File: src/rtl/pc_seq_pkg.sv
// Shared opcode/state encodings and instruction field positions for the PC sequencer.
package pc_seq_pkg;

    localparam int ADDR_W_DEF  = 10;
    localparam int INSTR_W_DEF = 16;
    localparam int OPC_MSB     = 15;
    localparam int OPC_LSB     = 12;

    typedef enum logic [3:0] {
        OP_NOP  = 4'd0,
        OP_JMP  = 4'd1,
        OP_CALL = 4'd2,
        OP_RET  = 4'd3,
        OP_JC   = 4'd4,
        OP_BACK = 4'd5,
        OP_HALT = 4'd6
    } opcode_t;

    typedef enum logic [1:0] {
        ST_IDLE  = 2'd0,
        ST_FETCH = 2'd1,
        ST_EXEC  = 2'd2,
        ST_HALT  = 2'd3
    } state_t;

endpackage

File: src/rtl/ret_stack.sv
// Return-address LIFO; dout shows the top entry combinationally, push/pop take effect on the edge.
// Synchronous clear wins over push/pop; push when full and pop when empty are ignored.
module ret_stack #(
    parameter int DEPTH  = 4,
    parameter int DATA_W = 10
) (
    input  logic              clk,
    input  logic              clr,
    input  logic              push,
    input  logic              pop,
    input  logic [DATA_W-1:0] din,
    output logic [DATA_W-1:0] dout,
    output logic              full,
    output logic              empty
);

    localparam int IDX_W = $clog2(DEPTH);
    localparam int PTR_W = IDX_W + 1;

    logic [PTR_W-1:0]  sp_q, sp_d;
    logic [DATA_W-1:0] mem_q [DEPTH];
    logic [IDX_W-1:0]  top_idx;
    logic              do_push;

    assign full    = (sp_q == PTR_W'(DEPTH));
    assign empty   = (sp_q == '0);
    assign top_idx = sp_q[IDX_W-1:0] - IDX_W'(1);
    assign dout    = mem_q[top_idx];
    assign do_push = push && !full && !clr;

    always_comb begin
        sp_d = sp_q;
        if (clr) begin
            sp_d = '0;
        end else if (push && !full) begin
            sp_d = sp_q + PTR_W'(1);
        end else if (pop && !empty) begin
            sp_d = sp_q - PTR_W'(1);
        end
    end

    always_ff @(posedge clk) begin
        sp_q <= sp_d;
        if (do_push) begin
            mem_q[sp_q[IDX_W-1:0]] <= din;
        end
    end

endmodule

File: src/rtl/pc_sequencer.sv
// Decodes ROM words and steers the up/down program counter: one counter action per instruction.
// Two cycles per instruction (FETCH covers ROM latency, EXEC drives strobes combinationally).
module pc_sequencer
    import pc_seq_pkg::*;
#(
    parameter int ADDR_W      = ADDR_W_DEF,
    parameter int INSTR_W     = INSTR_W_DEF,
    parameter int STACK_DEPTH = 4
) (
    input  logic               clk5m,
    input  logic               rst,
    input  logic               run,
    input  logic               cond,
    input  logic [ADDR_W-1:0]  pc,
    input  logic [INSTR_W-1:0] instr,
    output logic               cnt_en,
    output logic               cnt_load,
    output logic               cnt_updn,
    output logic [ADDR_W-1:0]  cnt_data,
    output logic               halted,
    output logic               stack_err
);

    state_t              state_q, state_d;
    logic                stack_err_q, stack_err_d;
    logic [3:0]          opc;
    logic [ADDR_W-1:0]   target;
    logic                stk_push, stk_pop, stk_full, stk_empty;
    logic [ADDR_W-1:0]   stk_dout;
    logic [ADDR_W-1:0]   ret_addr;

    assign opc      = instr[OPC_MSB:OPC_LSB];
    assign target   = instr[ADDR_W-1:0];
    assign ret_addr = pc + ADDR_W'(1);

    generate
        if (OPC_LSB > ADDR_W) begin : g_gap
            logic unused_gap_bits;
            assign unused_gap_bits = ^instr[OPC_LSB-1:ADDR_W];
        end
    endgenerate

    always_comb begin
        state_d     = state_q;
        stack_err_d = stack_err_q;
        cnt_en      = 1'b0;
        cnt_load    = 1'b0;
        cnt_updn    = 1'b0;
        cnt_data    = '0;
        stk_push    = 1'b0;
        stk_pop     = 1'b0;
        case (state_q)
            ST_IDLE:  if (run) state_d = ST_FETCH;
            ST_FETCH: state_d = ST_EXEC;
            ST_EXEC: begin
                // run is only consulted here, at the instruction boundary
                state_d = run ? ST_FETCH : ST_IDLE;
                case (opc)
                    OP_JMP: begin
                        cnt_load = 1'b1;
                        cnt_data = target;
                    end
                    OP_CALL: begin
                        if (stk_full) begin
                            stack_err_d = 1'b1;
                            state_d     = ST_HALT;
                        end else begin
                            stk_push = 1'b1;
                            cnt_load = 1'b1;
                            cnt_data = target;
                        end
                    end
                    OP_RET: begin
                        if (stk_empty) begin
                            stack_err_d = 1'b1;
                            state_d     = ST_HALT;
                        end else begin
                            stk_pop  = 1'b1;
                            cnt_load = 1'b1;
                            cnt_data = stk_dout;
                        end
                    end
                    OP_JC: begin
                        if (cond) begin
                            cnt_load = 1'b1;
                            cnt_data = target;
                        end else begin
                            cnt_en = 1'b1;
                        end
                    end
                    OP_BACK: begin
                        cnt_en   = 1'b1;
                        cnt_updn = 1'b1;
                    end
                    OP_HALT: state_d = ST_HALT;
                    default: cnt_en = 1'b1;
                endcase
            end
            default: state_d = ST_HALT;
        endcase
    end

    always_ff @(posedge clk5m) begin
        if (rst) begin
            state_q     <= ST_IDLE;
            stack_err_q <= 1'b0;
        end else begin
            state_q     <= state_d;
            stack_err_q <= stack_err_d;
        end
    end

    assign halted    = (state_q == ST_HALT);
    assign stack_err = stack_err_q;

    ret_stack #(
        .DEPTH  (STACK_DEPTH),
        .DATA_W (ADDR_W)
    ) u_ret_stack (
        .clk   (clk5m),
        .clr   (rst),
        .push  (stk_push),
        .pop   (stk_pop),
        .din   (ret_addr),
        .dout  (stk_dout),
        .full  (stk_full),
        .empty (stk_empty)
    );

endmodule
File: config.mk
export PLATFORM = ihp-sg13g2
export DESIGN_NAME = pc_sequencer
export DESIGN_NICKNAME = d
export VERILOG_FILES = /design/src/rtl/pc_seq_pkg.sv /design/src/rtl/ret_stack.sv /design/src/rtl/pc_sequencer.sv
export SDC_FILE = /design/constraint.sdc
export NUM_CORES = 1
export LEC_CHECK = 0
export ABC_AREA = 1
export BUFFER_PORTS_ARGS = -buffer_cell sg13g2_buf_1
export CORE_ASPECT_RATIO = 0.8
export CORE_MARGIN = 20
export CORE_UTILIZATION = 61
export CTS_CLUSTER_DIAMETER = 50
export DETAILED_ROUTE_END_ITERATION = 8
export PLACE_DENSITY = 0.95
export SYNTH_ARGS = -nofsm -noshare
export SYNTH_HDL_FRONTEND = slang
export SYNTH_SLANG_ARGS = --single-unit
File: constraint.sdc
create_clock -name clk5m -period 2.53 [get_ports clk5m]
set_clock_uncertainty 0.05 [all_clocks]
set_input_delay 0.1265 -clock clk5m [delete_from_list [all_inputs] [get_ports clk5m]]
set_output_delay 0.1265 -clock clk5m [all_outputs]
set_load 0.01 [all_outputs]
=== Word level (Yosys, flattened, before mapping) ===
Memories as Yosys holds them, arrays and structs flattened.
Cells that the tools add are included.

* Equal/unequal tests: 13
* Reduce and logical (&&, ||, !) cells: 12
* Multiplexer cells: 32
* Add/sub/neg operators: 4

{| class="wikitable"
|+ Operators with widths
! operator !! number
|-
| 10-bit 2-to-1 mux || 4
|-
| 10-bit case mux with 4 select lines || 1
|-
| 1-bit 2-to-1 mux || 17
|-
| 4-bit by 3-bit == test with 1-bit output (second input constant) || 3
|-
| 2-bit case mux with 3 select lines || 2
|-
| 10-bit by 1-bit adder with 10-bit output (second input constant) || 1
|-
| 4-bit by 2-bit == test with 1-bit output (second input constant) || 2
|-
| 2-bit 2-to-1 mux || 3
|-
| 3-bit 2-to-1 mux || 2
|-
| 2-bit == test (second input constant) || 2
|-
| 4-bit by 1-bit == test with 1-bit output (second input constant) || 1
|-
| 2-bit by 1-bit inequality test with 1-bit output (second input constant) || 2
|-
| 1-bit case mux with 2 select lines || 2
|-
| 1-bit case mux with 4 select lines || 1
|-
| 4-bit AND reduction || 1
|-
| 2-bit nonzero test || 2
|-
| 4-bit OR reduction || 1
|-
| 3-bit by 1-bit adder with 3-bit output (second input constant) || 1
|-
| 3-bit == test (second input constant) || 1
|-
| 1-bit logical AND || 3
|-
| 1-bit zero test || 3
|-
| 3-bit zero test || 1
|-
| 3-bit by 1-bit subtractor with 3-bit output (second input constant) || 1
|-
| 2-bit by 1-bit == test with 1-bit output (second input constant) || 1
|-
| other kinds (3) || 3
|}

* Flip-flop bits (word level): 6
* Logic and storage cells: 65
* Output and inout port bits: 15
* Memories kept: 1
* RAM bits: 40
* Input bits: 30

{| class="wikitable"
|+ Memory list
! memory !! depth !! width !! read ports !! clocked after memory_dff !! wr ports !! RTL line !! text
|-
| u_ret_stack.mem_q || 4 || 10 || 1 || 0 || 1 || ret_stack.sv:21 || <nowiki>logic [DATA_W-1:0] mem_q [DEPTH];</nowiki>
|}

=== Longest topological paths before layout ===
Gate-level depths: netlist (run 1).

* Depth in word-level cells: 8
* Depth in mapped cells: 11
* Depth with buffers taken out: 11

=== Cells and area by module ===
A second synthesis (run 1) with hierarchy kept.

* Cells, all modules: 310
* Area total of the unflattened synthesis: 4,448.2 µm²

{| class="wikitable"
|+ Modules (own cells, without submodules)
! module !! cells an instance !! instances !! area each (µm²)
|-
| ret_stack || 214 || 1 || 3,510.1
|-
| pc_sequencer || 96 || 1 || 938.0
|}

=== Worst setup path before layout (run 1) ===
OpenSTA, ideal clock, no wires.

* Path kind: flip-flop to flip-flop
* From: reg u_ret_stack.sp_q[1]
* To: mem u_ret_stack.mem_q[3][4]
* Setup slack: 1.370 ns
* Stages on the path, launching flop included: 9
* Path buffers: 1
* Arrival time: 0.987 ns
* Cells stage by stage: dfrbpq_1 -> nor3_1 -> nor2_2 -> nand2_2 -> nor2_2 -> inv_2 -> nor3_2 -> buf_8 -> mux2_1

* Longest elaborated chain between the ends: 8

{| class="wikitable"
|+ Ends and longest elaborated chain
! item !! RTL line !! text
|-
| from (decl) || ret_stack.sv:20 || <nowiki>logic [PTR_W-1:0] sp_q, sp_d;</nowiki>
|-
| from (signal assigned) || ret_stack.sv:43 || <nowiki>sp_q <= sp_d;</nowiki>
|-
| 3-bit == test || ret_stack.sv:25 || <nowiki>assign full = (sp_q == PTR_W'(DEPTH));</nowiki>
|-
| 1-bit 2-to-1 mux || pc_sequencer.sv:64 || <nowiki>if (stk_full) begin</nowiki>
|-
| 1-bit 2-to-1 mux || pc_sequencer.sv:58 || <nowiki>case (opc)</nowiki>
|-
| 1-bit 2-to-1 mux || pc_sequencer.sv:52 || <nowiki>case (state_q)</nowiki>
|-
| 1-bit logical AND (2 in a row) || ret_stack.sv:29 || <nowiki>assign do_push = push && !full && !clr;</nowiki>
|-
| 1-bit 2-to-1 mux || ret_stack.sv:44 || <nowiki>if (do_push) begin</nowiki>
|-
| 1-bit 2-to-1 mux (implied by the code) || ret_stack.sv:45 || <nowiki>mem_q[sp_q[IDX_W-1:0]] <= din;</nowiki>
|-
| to (decl) || ret_stack.sv:21 ||
|}

Parallel ways exist; a longest one is shown, timed or not.

=== Worst setup path after layout (run 1) ===
* From: reg u_ret_stack.sp_q[1]
* To: out cnt_data[6]

* Longest elaborated chain between the ends: 5

{| class="wikitable"
|+ Ends and longest elaborated chain
! item !! RTL line !! text
|-
| 2-bit by 1-bit subtractor with 2-bit output || ret_stack.sv:27 || <nowiki>assign top_idx = sp_q[IDX_W-1:0] - IDX_W'(1);</nowiki>
|-
| memory 4 x 10 bit || n/a ||
|-
| 10-bit 2-to-1 mux || pc_sequencer.sv:74 || <nowiki>if (stk_empty) begin</nowiki>
|-
| 10-bit case mux with 4 select lines (*) || pc_sequencer.sv:58 ||
|-
| 10-bit 2-to-1 mux (*) || pc_sequencer.sv:52 ||
|-
| to (decl) || pc_sequencer.sv:19 || <nowiki>output logic [ADDR_W-1:0] cnt_data,</nowiki>
|}

Every way passes the cells marked *; elsewhere a longest branch is shown, timed or not.

==> results of run 1 <==
## kinds of logic after synthesis
kind of cell / Yosys count / share of synthesized area
and+or+nand+nor: 96 / 0.192
AOI/OAI and AO/OA: 54 / 0.120
DFF: 46 / 0.510
buffers and inverters: 33 / 0.0554
muxes: 24 / 0.0985
xor gates and xnor gates: 7 / 0.0230
other: 1 / 0.00164
## report_power, final
part / internal, uW / switching (uW) / total [uW]
registers: 1000 / 6.68 / 1010
logic: 22.0 / 44.0 / 66.0
clock network: 133 / 155 / 288
total: 1160 / 206 / 1360
## per-layer routing
layer   track usage  up-vias  part of all wire
Metal1            -     1088                 -
Metal2        0.213      948              0.54
Metal3        0.120       85              0.39
Metal4      0.00877        2             0.063
Metal5            0        -           0.00022
## Yosys cell counts (2+ instances only)
master	instances	share of area
dfrbpq_1	46	0.51
nand2_1	28	0.046
mux2_1	24	0.098
a21oi_1	23	0.047
a22oi_1	20	0.049
inv_1	20	0.025
nand3_1	18	0.037
nor2_1	14	0.023
nand2b_1	11	0.023
o21ai_1	10	0.021
buf_1	6	0.0098
nand2_2	6	0.015
xnor2_1	5	0.016
nor2_2	4	0.0098
nor2b_1	4	0.0082
nor3_2	4	0.015
buf_4	3	0.0098
nor3_1	3	0.0062
inv_2	2	0.0033
nor4_1	2	0.0049
xor2_1	2	0.0066
## cell type report
| type | count | area, um2 |
|---|---|---|
| Clock buffer | 9 | 131 |
| Clock inverter | 2 | 10.9 |
| Multi-Input combinational cell | 181 | 1920 |
| Inverter | 23 | 134 |
| Timing Repair Buffer | 54 | 392 |
| Fill cell | 290 | 1620 |
| Tie cell | 46 | 334 |
| Sequential cell | 46 | 2250 |
## worst max-delay path by stage
| stage | startpoint | end | slack, ps |
|---|---|---|---|
| 6_report | u_ret_stack.sp_q[1] | cnt_data[6] | 860 |
| 5_1_grt | u_ret_stack.sp_q[1] | cnt_data[9] | 700 |
| 4_1_cts | u_ret_stack.sp_q[1] | cnt_data[6] | 860 |
| 3_5_place_dp | instr[13] | u_ret_stack.mem_q[3][5] | 960 |
| 3_3_place_gp | instr[13] | u_ret_stack.mem_q[3][6] | 1010 |
| 2_1_floorplan | u_ret_stack.sp_q[1] | u_ret_stack.mem_q[3][4] | 1370 |
## tightest hold or removal path: cells and delay by family
family	cells	cell delay, ps
AOI/OAI and AO/OA	2	130
buffers and inverters	1	50
## registers in the layout, summed over array words and instances (netlist names)
name and count:
state_q 2, stack_err 1, u_ret_stack.sp_q 3, u_ret_stack.mem_q 40
## metrics by stage
stage	util	area [um2]	hold WS [ps]	instances	total power, uW
after floorplan	-	4750	129	306	1060
after detailed placement	0.741	5030	234	350	1080
after CTS	0.761	5170	56.6	361	1360
after global placement	0.741	5030	229	350	1080
final	0.761	5170	64.8	361	1360
after global routing	0.761	5170	63.1	361	1410
==> reports/summary.txt, run 1 <==
routed vias/inst: 5.88
Worst Path Required: 2350 ps
routed len/inst: 25.0 um
die width: 135 um
cts hold-fix bufs: 0
#FFs+latches synth: 46
crit path launch type: flop
HP Start: run
Largest stage delay, worst path: 240 ps
clock tree from TritonCTS: built
Final HPWL DP: 6860 um
Setup WS pre-CTS: 962 ps
reg-to-reg startpoint: u_ret_stack.sp_q[1]
Worst-Skew Late Latency: 230 ps
endpoints failing setup: 0
CTS Buf Count: 9
RSZ-0062 raised after global routing: no
final hold violations: 0
clock tree buffer depth: 2
router iterations before antenna repair: 4
WL Metal3: 3560 um
Avg Inst Size Synth: 16.9 um2
Final nets: 391
Port Buffer Count: 42
Antenna Nets Post-Route: 0
max-fanout violation count: 0
Reg2Reg Setup Slack: 980 ps
Peak VDD IR: 0.00179 V
Max H-tree Level: 3
Core Area: 6790 um2
GR Util All Layers: 0.0828
synth warn: 1
Leak: 0.127 uW
clk root buf: buf_4
minimum clock period: 1670 ps
Hold EP: state_q[0]
Initial Utilization: 0.651
vias in the first global route: 2205
Metal2 wire length: 4890 um
slew at the pin closest to its max-slew limit: 327 ps
pwr dens: 264 nW/um2
share of cells above drive strength 1: 0.0720
routed length on Metal4: 566 um
cells after synthesis: 261
gr ovfl total: 0
post-CTS sizing: 0
Seq/Total Area, Yosys: 0.510
Top FF cell, synth: dfrbpq_1
initial drt markers: 104
Area growth, synth to finish: 16.9%
Crit path depth: 8
Top Ports: 45
GP Congestion: 0.474
post-CTS setup buffers: 0
critical path type: flop to primary output
WP data arrival: 1500 ps
CP cell instances: nor2_1 -> nand2_1 -> nand3_1 -> nor2_1 -> inv_2 -> buf_1 -> o21ai_1 -> buf_1
hold crit path type: primary input to flop
DIE AREA: 15700 um2
DRC errors left: 0
Die Ht: 116 um
hold path cells: 3
clock-pin transition on the worst setup and hold timing paths: 50 ps
Crit-path slowest cell: dfrbpq_1
outcome: finished clean
Buf/Inv on CP: 3
Post-Route Setup TNS: 0 ps
vias post-DR: 2123
worst r2r path cells: 8
commonest non-fill, non-tap cell in the layout: buf_1
Tap Cells: 0
r2r endpoint: u_ret_stack.mem_q[3][5]
Rel. slew slack: 0.869
crit end category: primary output
first-pass GRT wire length: 14100 um
final wirelength: 9030 um
fin. max-slew vios: 0
diodes inserted: 0
Final Cycle Share: 0.662
Post-Syn Area: 4420 um2
Netlist cell types: 27
commonest cells after routing, fill and taps aside: buf_1 (54), dfrbpq_1 (46), tiehi (46), nand2_1 (28), mux2_1 (24)
CP max FO: 6
Max-cap violations: 0
Worst Slack Setup Final: 856 ps
clock sink count: 46
largest net degree at the start of global routing: 9
critical path's top delay family: buffers and inverters
row cnt: 19
fmax: 597 MHz
initial antenna violation count: 0
Note: power is estimated with default switching activity, not from simulation.
==> inputs of run 2 (changes only) <==
--- a/config.mk
+++ b/config.mk
@@ -5,14 +5,14 @@
 export SDC_FILE = /design/constraint.sdc
 export NUM_CORES = 1
 export LEC_CHECK = 0
-export ABC_AREA = 1
+export ABC_AREA = 0
 export BUFFER_PORTS_ARGS = -buffer_cell sg13g2_buf_1
 export CORE_ASPECT_RATIO = 0.8
 export CORE_MARGIN = 20
-export CORE_UTILIZATION = 61
+export CORE_UTILIZATION = 51
 export CTS_CLUSTER_DIAMETER = 50
 export DETAILED_ROUTE_END_ITERATION = 8
-export PLACE_DENSITY = 0.95
+export PLACE_DENSITY = 0.86
 export SYNTH_ARGS = -nofsm -noshare
 export SYNTH_HDL_FRONTEND = slang
 export SYNTH_SLANG_ARGS = --single-unit
==> constraint.sdc (replaced) <==
create_clock -name clk5m -period 1.5 [get_ports clk5m]
set_clock_uncertainty 0.05 [all_clocks]
set_input_delay 0.075 -clock clk5m [delete_from_list [all_inputs] [get_ports clk5m]]
set_output_delay 0.075 -clock clk5m [all_outputs]
set_load 0.01 [all_outputs]
==> run 2 against run 1 <==
Effect of this change:
- core utilization down 12 points
- design area up 2.3%
- sequential power up 67%
- total power up 68%
- cell count down 10%
- critical endpoint is now cnt_data[3]
- largest power group unchanged
==> reports/summary.txt, run 2 <==
reg-to-reg startpoint: state_q[0]
Port Buffer Count: 42 (unchanged)
GP Congestion: 0.523 (+10%)
share of the synthesized area in the top cell type: 0.502 (-0.00811)
diodes inserted: 0 (unchanged)
crit path launch type: flop
Rel. slew slack: 0.895 (+0.0255)
router iterations before antenna repair: 4 (unchanged)
GR Util All Layers: 0.0607 (-0.0221)
#FFs+latches synth: 46 (unchanged)
worst r2r path cells: 5 (-3)
Worst Path Required: 1370 ps (-980 ps)
CP max FO: 6 (unchanged)
clock tree buffer depth: 2 (unchanged)
critical path type: flop to primary output
fmax: 728 MHz
DIE AREA: 18000 um2 (+14%)
Worst-Skew Late Latency: 230 ps (about the same)
fin. max-slew vios: 0 (unchanged)
Max H-tree Level: 3 (unchanged)
Int Power: 1950 uW (+68%)
initial drt markers: 90 (-13%)
Synth area leader: dfrbpq_1
post-CTS setup buffers: 0 (unchanged)
routed len/inst: 23.4 um (-6.5%)
gr ovfl total: 0 (unchanged)
clk root buf: buf_4
Largest register FFs: 40 (unchanged)
Top Ports: 45 (unchanged)
RSZ-0062 raised after global routing: no
max-fanout violation count: 0 (unchanged)
commonest non-fill, non-tap cell in the layout: buf_1
top cells by area, synth: dfrbpq_1 (50%), mux2_1 (15%), mux4_1 (8.5%)
crit end category: primary output
vias in the first global route: 1909 (-13%)
routed vias/inst: 5.30 (-9.9%)
cells after synthesis: 218 (-16%)
row cnt: 21 (+2)
clock tree from TritonCTS: built
Final nets: 354 (-9.5%)
final wirelength: 7570 um (-16%)
Final Cycle Share: 0.916
endpoints failing setup: 0 (unchanged)
pwr dens: 432 nW/um2 (+64%)
Area growth, synth to finish: 17.8%
Antenna Nets Post-Route: 0 (unchanged)
Seq/Total Area, Yosys: 0.502 (-0.00811)
Die Ht: 124 um (+6.7%)
Top FF cell, synth: dfrbpq_1
Peak VDD IR: 0.00279 V (+56%)
most frequent cells after synthesis: dfrbpq_1 (46), mux2_1 (36), nand2_1 (20)
Clock power frac: 0.215 (+0.004)
Final HPWL DP: 6100 um (-11%)
post-layout utilization of the core: 0.637 (-0.124)
initial antenna violation count: 0 (unchanged)
clock-pin transition on the worst setup and hold timing paths: 50 ps (about the same)
HP Start: run
Tap Cells: 0 (unchanged)
outcome: finished clean
Avg Inst Size Synth: 20.6 um2 (+22%)
WP data arrival: 1250 ps (-250 ps)
first-pass GRT wire length: 12100 um (-14%)
CP startpoint: u_ret_stack.sp_q[0]
hold path cells: 3 (unchanged)
top-count cell post-synth: dfrbpq_1
Sequential Power Share: 0.741 (about the same)
Initial Utilization: 0.541 (-0.110)
clock sink count: 46 (unchanged)
Net Sw Frac: 0.147 (-0.00381)
share of cells above drive strength 1: 0.0710 (-0.00103)
Post-Route Setup TNS: 0 ps (unchanged)
vias post-DR: 1716 (-19%)
CTS Buf Count: 9 (unchanged)
hold crit path type: primary input to flop
combinational share of power: 0.044 (-0.004)
slew at the pin closest to its max-slew limit: 263 ps (-63.8 ps)
largest net degree at the start of global routing: 9 (unchanged)
Fillers: 416 (+43%)
final hold violations: 0 (unchanged)
Leak: 0.213 uW (+68%)
commonest cells after routing, fill and taps aside: buf_1 (58), dfrbpq_1 (46), tiehi (46), mux2_1 (36), nand2_1 (20)
minimum clock period: 1370 ps
DRC errors left: 0 (unchanged)
Core Area: 8310 um2 (+22%)
die width: 145 um (+7.2%)
synth warn: 1 (unchanged)
Max-cap violations: 0 (unchanged)
Post-Syn Area: 4490 um2 (+1.6%)
Netlist cell types: 29 (+7.4%)
P_sw: 336 uW (+63%)
-- run 2: changes by cell type after synthesis, moves of 10 or more --
| cell | before | now |
|---|---|---|
| nand3_1 | 18 | 4 |
| a22oi_1 | 20 | 1 |
| a21oi_1 | 23 | 9 |
| mux2_1 | 24 | 36 |
| mux4_1 | 0 | 10 |
-- run 2: routing by layer --
metal | vias up | wire length, um | global-route usage
Metal1 | 976 | - | -
Metal2 | 724 | 4190 | 0.151
Metal3 | 16 | 3340 | 0.0980
Metal4 | 0 | 43 | 0
Metal5 | - | 0 | 0
-- run 2: final cells by class --
class | count | area (um2) | area share
Clock buffer | 9 | 131 | 0.0247
Sequential cell | 46 | 2250 | 0.426
Timing Repair Buffer | 62 | 457 | 0.0864
Tie cell | 46 | 334 | 0.0631
Multi-Input combinational cell | 142 | 2010 | 0.380
Clock inverter | 2 | 10.9 | 0.00206
Inverter | 17 | 92.5 | 0.0175
-- run 2: worst paths after layout --
check / endpoint / slack [ps]
worst max register to register: u_ret_stack.mem_q[3][5] / 170
worst max-delay path: cnt_data[3] / 130
worst min register to register: u_ret_stack.mem_q[1][0] / 240
worst min-delay path: state_q[0] / 10
-- run 2: per-stage QoR --
stage                     total power [uW]  area (um2)  worst slack [ps]  cells  hold WS (ps)
after detailed placement              1810        5130               138    313           225
after global placement                1810        5130               190    313           223
final                                 2290        5290               126    324          10.7
after floorplan                       1780        4820               340    263          77.7
after CTS                             2300        5270              26.8    324          4.97
after global routing                  2350        5290              7.07    324         0.114
-- run 2: logic make-up after synthesis --
family | Yosys count | synth area share
other | 1 | 0.00162
and+or+nand+nor | 54 | 0.109
AOI/OAI and AO/OA | 28 | 0.0569
muxes | 49 | 0.244
buffers and inverters | 29 | 0.0517
xor gates and xnor gates | 11 | 0.0355
DFF | 46 | 0.502
-- run 2: power groups by stage --
stage	logic (uW)	clock network, uW	registers [uW]
3_5_place_dp	98.6	0	1720
5_1_grt	115	545	1690
3_3_place_gp	95.6	0	1720
4_1_cts	99.1	505	1690
6_report	102	490	1690
2_1_floorplan	66.3	0	1710
-- run 2: timing repair --
item,in CTS,in global routing
endpoints found under the hold margin,0,0
hold buffers,0,0
pin swaps,0,0
gates resized for setup,1,5
setup endpoints to repair,2,11
-- run 2: worst max-delay path: stages, from the launching register on --
cell,delay [ps]
dfrbpq_1,240
buf_1,260
mux4_1,300
nand2_1,70
o21ai_1,60
buf_1,90
